### config.mk
export PLATFORM = ihp-sg13g2
export DESIGN_NAME = rom_burst_reader
export DESIGN_NICKNAME = d
export VERILOG_FILES = /design/src/rtl/rom_burst_reader.sv
export SDC_FILE = /design/constraint.sdc
export NUM_CORES = 1
export LEC_CHECK = 0
export ABC_AREA = 0
export BUFFER_PORTS_ARGS = -buffer_cell sg13g2_buf_2
export CAP_MARGIN = 10
export CORE_ASPECT_RATIO = 1.1
export CORE_MARGIN = 20
export CORE_UTILIZATION = 40
export CTS_BUF_LIST = sg13g2_buf_2 sg13g2_buf_4 sg13g2_buf_8
export DETAILED_ROUTE_END_ITERATION = 10
export GPL_ROUTABILITY_DRIVEN = 0
export SLEW_MARGIN = 20
export SYNTH_ARGS = -nofsm -noshare
export SYNTH_HDL_FRONTEND = slang
export SYNTH_SLANG_ARGS = --single-unit
export TNS_END_PERCENT = 1
### constraint.sdc
create_clock -name clk -period 1.4 [get_ports clk]
set_input_delay 0.07 -clock clk [delete_from_list [all_inputs] [get_ports clk]]
set_output_delay 0.07 -clock clk [all_outputs]
set_load 0.02 [all_outputs]
### src/rtl/rom_burst_reader.sv
// Burst reader for a 64x8 registered-output ROM. It issues sequential reads
// into a 2-entry FIFO and streams the words out under ready/valid flow control.
module rom_burst_reader (
    input  logic       clk,
    input  logic       reset,
    input  logic       start,
    input  logic [5:0] base_addr,
    input  logic [5:0] len,
    output logic [5:0] rom_addr,
    input  logic [7:0] rom_data,
    output logic [7:0] out_data,
    output logic       out_valid,
    input  logic       out_ready,
    output logic       busy,
    output logic       done
);

    typedef enum logic [1:0] {
        IDLE  = 2'd0,
        RUN   = 2'd1,
        DRAIN = 2'd2
    } state_t;

    state_t     state_q, state_d;
    logic [5:0] rom_addr_q, rom_addr_d;
    logic [6:0] remaining_q, remaining_d;
    logic       inflight_q, inflight_d;
    logic [1:0] fifo_count_q, fifo_count_d;
    logic [7:0] entry0_q, entry0_d;
    logic [7:0] entry1_q, entry1_d;
    logic       rd_ptr_q, rd_ptr_d;
    logic       wr_ptr_q, wr_ptr_d;
    logic       busy_q, busy_d;

    logic       pop_s;
    logic       push_s;
    logic       issue_s;
    logic       done_s;
    logic [2:0] occ_s;

    // Next-state logic for the FSM, read issue and the FIFO.
    always_comb begin
        state_d      = state_q;
        rom_addr_d   = rom_addr_q;
        remaining_d  = remaining_q;
        fifo_count_d = fifo_count_q;
        entry0_d     = entry0_q;
        entry1_d     = entry1_q;
        rd_ptr_d     = rd_ptr_q;
        wr_ptr_d     = wr_ptr_q;

        pop_s   = (fifo_count_q != 2'd0) && out_ready;
        push_s  = inflight_q;
        // Occupancy after this cycle's pop; pop implies count>0 so no underflow.
        occ_s   = {1'b0, fifo_count_q} + {2'b00, inflight_q} - {2'b00, pop_s};
        issue_s = (state_q == RUN) && (remaining_q != 7'd0) && (occ_s < 3'd2);
        done_s  = (state_q == DRAIN) && pop_s && (fifo_count_q == 2'd1) && !inflight_q;
        inflight_d = issue_s;

        case (state_q)
            IDLE: begin
                if (start) begin
                    state_d     = RUN;
                    rom_addr_d  = base_addr;
                    remaining_d = (len == 6'd0) ? 7'd64 : {1'b0, len};
                end else begin
                    state_d = IDLE;
                end
            end
            RUN: begin
                if (issue_s) begin
                    rom_addr_d  = rom_addr_q + 6'd1;
                    remaining_d = remaining_q - 7'd1;
                    if (remaining_q == 7'd1) begin
                        state_d = DRAIN;
                    end else begin
                        state_d = RUN;
                    end
                end else begin
                    state_d = RUN;
                end
            end
            DRAIN: begin
                if (done_s) begin
                    state_d = IDLE;
                end else begin
                    state_d = DRAIN;
                end
            end
            default: begin
                state_d = IDLE;
            end
        endcase

        if (push_s) begin
            if (wr_ptr_q) begin
                entry1_d = rom_data;
            end else begin
                entry0_d = rom_data;
            end
            wr_ptr_d = ~wr_ptr_q;
        end else begin
            wr_ptr_d = wr_ptr_q;
        end

        if (pop_s) begin
            rd_ptr_d = ~rd_ptr_q;
        end else begin
            rd_ptr_d = rd_ptr_q;
        end

        case ({push_s, pop_s})
            2'b10:   fifo_count_d = fifo_count_q + 2'd1;
            2'b01:   fifo_count_d = fifo_count_q - 2'd1;
            default: fifo_count_d = fifo_count_q;
        endcase

        busy_d = (state_d != IDLE);
    end

    // State and datapath registers with synchronous reset.
    always_ff @(posedge clk) begin
        if (reset) begin
            state_q      <= IDLE;
            rom_addr_q   <= 6'd0;
            remaining_q  <= 7'd0;
            inflight_q   <= 1'b0;
            fifo_count_q <= 2'd0;
            entry0_q     <= 8'd0;
            entry1_q     <= 8'd0;
            rd_ptr_q     <= 1'b0;
            wr_ptr_q     <= 1'b0;
            busy_q       <= 1'b0;
        end else begin
            state_q      <= state_d;
            rom_addr_q   <= rom_addr_d;
            remaining_q  <= remaining_d;
            inflight_q   <= inflight_d;
            fifo_count_q <= fifo_count_d;
            entry0_q     <= entry0_d;
            entry1_q     <= entry1_d;
            rd_ptr_q     <= rd_ptr_d;
            wr_ptr_q     <= wr_ptr_d;
            busy_q       <= busy_d;
        end
    end

    assign rom_addr  = rom_addr_q;
    assign out_data  = rd_ptr_q ? entry1_q : entry0_q;
    assign out_valid = (fifo_count_q != 2'd0);
    assign busy      = busy_q;
    // done must coincide with the final transfer, so it follows out_ready.
    assign done      = done_s;

endmodule

### ihp-sg13g2_excerpts/config.mk
# From ihp-sg13g2/config.mk (excerpt)
# A value set with ?= is a default, which the design's own settings replace.
export DONT_USE_CELLS += \
sg13g2_lgcp_1 \
sg13g2_sighold \
sg13g2_slgcp_1 \
sg13g2_dfrbp_2
export IO_PLACER_V ?= Metal2
export IO_PLACER_H ?= Metal3
export MIN_ROUTING_LAYER    ?= Metal2
export MAX_ROUTING_LAYER    ?= Metal5
### ihp-sg13g2_excerpts/tech.lef
# From ihp-sg13g2/lef/sg13g2_tech.lef (excerpt)
LAYER Metal2
  TYPE ROUTING ;
  DIRECTION VERTICAL ;
  PITCH 0.48 ;
  WIDTH 0.20 ;
END Metal2
LAYER Metal3
  TYPE ROUTING ;
  DIRECTION HORIZONTAL ;
  PITCH 0.42 ;
  WIDTH 0.20 ;
END Metal3
LAYER Metal4
  TYPE ROUTING ;
  DIRECTION VERTICAL ;
  PITCH 0.48 ;
  WIDTH 0.20 ;
END Metal4
LAYER Metal5
  TYPE ROUTING ;
  DIRECTION HORIZONTAL ;
  PITCH 0.42 ;
  WIDTH 0.20 ;
END Metal5
# From ihp-sg13g2/lef/sg13g2_stdcell.lef (excerpt)
SITE CoreSite
  CLASS CORE ;
  SIZE 0.48 BY 3.78 ;
END CoreSite
### ihp-sg13g2_excerpts/setRC.tcl
# From ihp-sg13g2/setRC.tcl (excerpt)
# kohm/um and pF/um, for estimates until the routed wires are extracted.
set_layer_rc -layer Metal2 -resistance 2.53519E-03 -capacitance 1.69121E-04
set_layer_rc -layer Metal3 -resistance 1.54329E-03 -capacitance 1.82832E-04
set_layer_rc -layer Metal4 -resistance 6.31424E-04 -capacitance 1.66454E-04
set_layer_rc -layer Metal5 -resistance 6.84051E-04 -capacitance 8.57431E-05
set_wire_rc -signal -resistance 2.07259E-03 -capacitance 1.73072E-04
set_wire_rc -clock -resistance 2.48603E-03 -capacitance 1.44812E-04
### ihp-sg13g2_excerpts/cells.lib
/* Parts of the Liberty data used for synthesis and timing (excerpt, values as in the source).
   Cells: for some kinds of gate, the type with the most instances after synthesis. It also covers
   part of the worst setup path after synthesis. Delay tables are given for some arcs of that path,
   cut to the rows and columns near its slews and loads. The other tables are samples, cut to their
   first index points. Everything else is left out. */
/* ihp-sg13g2/lib/sg13g2_stdcell_typ_1p20V_25C.lib */
library (sg13g2_stdcell_typ_1p20V_25C) {
  delay_model : table_lookup;
  capacitive_load_unit (1,pf);
  leakage_power_unit : "1pW";
  time_unit : "1ns";
  voltage_unit : "1V";
  input_threshold_pct_fall : 50;
  input_threshold_pct_rise : 50;
  nom_temperature : 25;
  nom_voltage : 1.2;
  output_threshold_pct_fall : 50;
  output_threshold_pct_rise : 50;
  slew_lower_threshold_pct_fall : 20;
  slew_lower_threshold_pct_rise : 20;
  slew_upper_threshold_pct_fall : 80;
  slew_upper_threshold_pct_rise : 80;
  operating_conditions (sg13g2_stdcell_typ_1p20V_25C) {
    process : 1;
    temperature : 25;
    voltage : 1.2;
  }
  power_lut_template (POWER_7x7ds1) {
    variable_1 : input_transition_time;
    variable_2 : total_output_net_capacitance;
  }
  lu_table_template (TIMING_DELAY_7x7ds1) {
    variable_1 : input_net_transition;
    variable_2 : total_output_net_capacitance;
  }
  power_lut_template (passive_POWER_7x1ds1) {
    variable_1 : input_transition_time;
  }
  cell (sg13g2_a21oi_1) {
    area : 9.072;
    cell_leakage_power : 114.477;
    pin (Y) {
      direction : "output";
      function : "!((A1*A2)+B1)";
      max_capacitance : 0.3;
      internal_power () {
        related_pin : "B1";
        rise_power (POWER_7x7ds1) {
          index_1 ("0.0186, 0.0966, 0.174");
          index_2 ("0.001, 0.0234");
          values ( \
            "0.00220478, 0.00264468", \
            "0.00214634, 0.00240001", \
            "0.00229774, 0.00232475" \
          );
        }
      }
    }
    pin (A1) {
      direction : "input";
      capacitance : 0.00301392;
    }
    pin (A2) {
      direction : "input";
      capacitance : 0.00304949;
    }
    pin (B1) {
      direction : "input";
      capacitance : 0.00287829;
    }
  }
  cell (sg13g2_dfrbpq_1) {
    area : 48.9888;
    cell_leakage_power : 510.516;
    pin (Q) {
      direction : "output";
      function : "IQ";
      max_capacitance : 0.3;
      timing () {
        related_pin : "CLK";
        timing_sense : non_unate;
        timing_type : rising_edge;
        cell_fall (TIMING_DELAY_7x7ds1) {
          index_1 ("0.0186, 0.0966");
          index_2 ("0.001, 0.0234");
          values ( \
            "0.154285, 0.209118", \
            "0.191894, 0.246853" \
          );
        }
      }
    }
    pin (CLK) {
      direction : "input";
      capacitance : 0.00276968;
      internal_power () {
        rise_power (passive_POWER_7x1ds1) {
          index_1 ("0.0186, 0.0966");
          values ( \
            "0.0110468, 0.0106605" \
          );
        }
      }
    }
    pin (D) {
      direction : "input";
      capacitance : 0.00141962;
    }
    pin (RESET_B) {
      direction : "input";
      capacitance : 0.00508666;
    }
    ff (IQ,IQN) {
      clear : "RESET_B'";
      clocked_on : "CLK";
      next_state : "D";
    }
  }
  cell (sg13g2_nand2_1) {
    area : 7.2576;
    cell_leakage_power : 81.2456;
    pin (Y) {
      direction : "output";
      function : "!(A*B)";
      max_capacitance : 0.3;
    }
    pin (A) {
      direction : "input";
      capacitance : 0.00288593;
    }
    pin (B) {
      direction : "input";
      capacitance : 0.00297812;
    }
  }
  cell (sg13g2_nand2b_1) {
    area : 9.072;
    pin (Y) {
      direction : "output";
      function : "!(!A_N*B)";
      max_capacitance : 0.3;
      timing () {
        related_pin : "A_N";
        timing_sense : positive_unate;
        timing_type : combinational;
        cell_fall (TIMING_DELAY_7x7ds1) {
          index_1 ("0.0186, 0.0966, 0.174");
          index_2 ("0.001, 0.0234");
          values ( \
            "0.0626503, 0.158686", \
            "0.0948581, 0.191487", \
            "0.11484, 0.211766" \
          );
        }
      }
    }
    pin (A_N) {
      direction : "input";
      capacitance : 0.00224218;
    }
    pin (B) {
      direction : "input";
      capacitance : 0.00302537;
    }
  }
  cell (sg13g2_nor4_1) {
    area : 10.8864;
    pin (Y) {
      direction : "output";
      function : "!(A+B+C+D)";
      max_capacitance : 0.3;
      timing () {
        related_pin : "C";
        timing_sense : negative_unate;
        timing_type : combinational;
        cell_rise (TIMING_DELAY_7x7ds1) {
          index_1 ("0.0186, 0.0966, 0.174");
          index_2 ("0.001, 0.0234");
          values ( \
            "0.0976314, 0.364548", \
            "0.121566, 0.390387", \
            "0.138547, 0.414868" \
          );
        }
      }
    }
    pin (A) {
      direction : "input";
      capacitance : 0.00298675;
    }
    pin (B) {
      direction : "input";
      capacitance : 0.003003;
    }
    pin (C) {
      direction : "input";
      capacitance : 0.00297233;
    }
    pin (D) {
      direction : "input";
      capacitance : 0.00283259;
    }
  }
  cell (sg13g2_o21ai_1) {
    area : 9.072;
    cell_leakage_power : 126.64;
    pin (Y) {
      direction : "output";
      function : "!((A1+A2)*B1)";
      max_capacitance : 0.3;
    }
    pin (A1) {
      direction : "input";
      capacitance : 0.00337155;
    }
    pin (A2) {
      direction : "input";
      capacitance : 0.0033406;
    }
    pin (B1) {
      direction : "input";
      capacitance : 0.00320963;
    }
  }
  cell (sg13g2_or3_1) {
    area : 12.7008;
    pin (X) {
      direction : "output";
      function : "(A+B+C)";
      max_capacitance : 0.3;
      timing () {
        related_pin : "C";
        timing_sense : positive_unate;
        timing_type : combinational;
        cell_rise (TIMING_DELAY_7x7ds1) {
          index_1 ("0.3294, 0.6408");
          index_2 ("0.001, 0.0234");
          values ( \
            "0.147481, 0.219189", \
            "0.191863, 0.271665" \
          );
        }
      }
    }
    pin (A) {
      direction : "input";
      capacitance : 0.00259423;
    }
    pin (B) {
      direction : "input";
      capacitance : 0.00252763;
    }
    pin (C) {
      direction : "input";
      capacitance : 0.00240308;
    }
  }
}
# Use of the excerpt's cells after synthesis
# lib_cell n total_area_um2
set synth_cells_by_type {}
lappend synth_cells_by_type {nand2_1 45 326.6}
lappend synth_cells_by_type {dfrbpq_1 37 1812.6}
lappend synth_cells_by_type {a21oi_1 37 335.7}
lappend synth_cells_by_type {o21ai_1 33 299.4}
lappend synth_cells_by_type {nor4_1 5 54.4}
lappend synth_cells_by_type {nand2b_1 5 45.4}
lappend synth_cells_by_type {or3_1 1 12.7}
lappend synth_cells_by_type {{other types (27)} 96 1059.4}
lappend synth_cells_by_type {total 259 3946.1}

# Slew, load and delay along the worst setup path after synthesis
# No wires, ideal clock.
dict set report synth_launch {
  path_type {flip-flop to flip-flop}
  launch_clock_arrival_ns 0.0000
}
# lib_cell pins edge_in_out input_slew_ns fanout load_pF arc_delay_ns
set synth_path_arcs {}
lappend synth_path_arcs {dfrbpq_1 {CLK -> Q} {rise -> fall} 0.0000 1 0.0022 0.1483}
lappend synth_path_arcs {buf_1 {A -> X} {fall -> fall} 0.0180 10 0.0270 0.1157}
lappend synth_path_arcs {nand2b_1 {A_N -> Y} {fall -> fall} 0.0905 1 0.0030 0.1008}
lappend synth_path_arcs {nor4_1 {C -> Y} {fall -> rise} 0.0409 2 0.0225 0.3612}
lappend synth_path_arcs {or3_1 {C -> X} {rise -> rise} 0.4275 2 0.0061 0.1783}
lappend synth_path_arcs {a21oi_1 {A2 -> Y} {rise -> fall} 0.0487 1 0.0014 0.0567}
dict set report synth_capture {
  arrival_time_ns 0.9610
  required_ns 1.2739
  slack_ns 0.3129
}

==> metrics <==
reported max-cap violation count 0; WS Path Type flip-flop to flip-flop; required time of the critical path approximately 1500 ps; Final WS setup approximately 160 ps; largest family of logic cells by synthesized area simple AND/OR/NAND/NOR gates; most frequent cells in the layout 45 x nand2_1, 41 x buf_2, 37 x a21oi_1, 37 x dfrbpq_1, 37 x tiehi; slowest cell on the critical path dfrbpq_1; Metal2 Routed Length 3920 um; post-CTS resize count 0; Yosys top cell area share 0.459; gr ovfl total 0; vias in the first global route 1993; fin crit period 1240 ps; leakage power 296 nW; share of layout cells above drive strength 1 0.160; Worst slew margin 0.852; largest net degree at the start of global routing 9; Reg2Reg Depth 6; clk root buf buf_4; CP peak stage delay 240 ps; Vias 2022; Synth-to-Final Area Change 18.6%; skew final 6.69 ps; CTS buffer count 9; Final Util 0.506; CTS H-Tree Depth 3; maximum buffer depth of the clock tree 2; Iteration-0 DRC Markers just over 100; pins over their fanout limit 0; Final nets 372; row count 26; Power Total ~2.5 mW; register area share after synthesis 0.459; Worst-path clk slew 40 ps; remaining routing DRC violations 0; die height 144 um; # IOs 41; Metal4 WL 307 um; RSZ-0062 raised after global routing false; post-synthesis compound-gate area fraction 0.208; R2R Setup Slk 160 ps; cell taking the most area after synthesis dfrbpq_1; clock latency on the worst-skew pair 230 ps; yosys warns 1; CTS tree built; Slew @ Worst Pin 372 ps; Final setup violation count 0; Ant. Diodes 0; Tapcells 0; crit path capture type flip-flop; PwrDens 544 nW/um^2; DP Wirelength ~6000 um; XOR/XNOR Fraction of Synth Area 0.00736; top post-synthesis cells by area dfrbpq_1 46%, a21oi_1 8.5%, nand2_1 8.3%; cts-stage hold buffer count 0; Internal between 1.5 and 2 mW; combinational share of power 0.180; Fin Hold WS 20.0 ps; Port Buf Inserts 40; Setup Buffers After CTS 0; Setup crit start inflight_q$_SDFF_PP0_; Clock Power Share 0.195; Synth Flop Type dfrbpq_1; P_sw 0.595 mW; RR Endpoint rom_addr[0]$_SDFFE_PP0P_; initial antenna violation count 0; 1st-pass router iterations 4; Avg Cell Area, Syn 15.2 um^2; initial core utilization 0.427; Mapped Cells 259; die width about 130 um; Metal3 WL roughly 3700 um; Worst Hold Class primary input to flip-flop; Synth Register Bits 37; Total GRT Usage 0.0573; final WL roughly 8000 um; worst reg2reg startpoint inflight_q$_SDFF_PP0_; sw frac 0.233; crit start category flip-flop; Routed WL per cell about 23 um; pre-CTS setup slack 188 ps; register share of total power 0.625; crit share post-route 0.889; crit path DAT 1340 ps; antenna-violating nets left 0; Max Clk Rate 804 MHz; Final Max Slew Viols 0; Core Area 9250 um^2; worst-path maximum fanout 8; post-synth cell types 34; final setup TNS 0 ps; mux share of post-synthesis cell area 0.0460; critical-path cell list nand2b_2 > a21o_1 > a221oi_1 > buf_1 > a22oi_1 > a21oi_1; Die Footprint 19400 um^2; CTS sink cnt 37; Vias per Instance 5.79; synthesized cell area about 4000 um^2; Simple-Gate Fraction of Synth Area 0.227; Final Hold Fails 0; Max rail drop VDD 3260 uV; commonest non-fill, non-tap cell in the layout nand2_1; outcome complete, no violations; first-pass GRT wire length approximately 12000 um; critical path capture point rom_addr[0]$_SDFFE_PP0P_
## synth_stat cells, drive strengths merged, types with 5 or more instances
library cell,count
nand2,46
o21ai,33
a21oi,38
inv,5
a22oi,5
a21o,7
nor3,11
nor4,6
buf,16
mux2,10
nor2,11
nand2b,6
nand3,6
dfrbpq,37
## kinds of logic (layout without fill, tap and decap cells)
family	after synthesis	in the layout
simple gates	103	103
compound gates	85	85
flops	37	37
buf+inv	21	75
mux	10	10
xor+xnor	2	2
other cells	1	37
## registers in the layout, summed over array words and instances (netlist names)
register / count
inflight_q: 1
remaining_q: 7
entry0_q: 8
entry1_q: 8
fifo_count_q: 2
rom_addr: 6
state_q: 2
busy: 1
wr_ptr_q: 1
rd_ptr_q: 1
## how the worst min path moves through the flow
| stage | start | endpoint | slack [ps] | depth (start not counted) |
|---|---|---|---|---|
| floorplan | rom_data[0] | entry0_q[0]$_SDFFE_PP0P_ | 180 | 2 |
| global placement | rom_data[1] | entry0_q[1]$_SDFFE_PP0P_ | 250 | 3 |
| detailed placement | rom_data[5] | entry0_q[5]$_SDFFE_PP0P_ | 250 | 3 |
| CTS | rom_data[1] | entry0_q[1]$_SDFFE_PP0P_ | 10 | 3 |
| global route | rom_data[6] | entry0_q[6]$_SDFFE_PP0P_ | 3 | 3 |
| finish | rom_data[5] | entry0_q[5]$_SDFFE_PP0P_ | 20 | 3 |
## worst max-delay path: cells and delay by family, from the launching register on
family,cells,cell delay [ps]
compound gates,4,520
simple gates,1,160
buf+inv,1,200
flops,1,240
## cell type report
class,instances,area (um^2)
Inverter,5,27.2
Tie cell,37,269
Timing Repair Buffer,58,495
Clock buffer,9,131
Clock inverter,3,16.3
Multi-Input combinational cell,200,1930
Fill cell,578,4570
Sequential cell,37,1810
## per-stage QoR
step / cell area [um^2] / cells
finish: 4680 / 349
global route: 4680 / 349
CTS: 4680 / 349
detailed placement: 4530 / 337
global placement: 4530 / 337
floorplan: 4210 / 295
## per-layer routing
| metal | part of all wire | track usage | vias up |
|---|---|---|---|
| Metal5 | 0 | 0 | - |
| Metal4 | 0.039 | 0.00165 | 0 |
| Metal3 | 0.47 | 0.0960 | 53 |
| Metal2 | 0.49 | 0.135 | 886 |
| Metal1 | - | - | 1083 |
## power groups by stage
stage                     combinational (mW)  clock (mW)  sequential (mW)
after CTS                              0.460       0.519             1.59
after floorplan                        0.328           0             1.60
after global placement                 0.453           0             1.61
after detailed placement               0.458           0             1.61
final                                  0.459       0.496             1.59
after global routing                   0.510       0.561             1.60
Note: power is estimated with default switching activity, not from simulation.
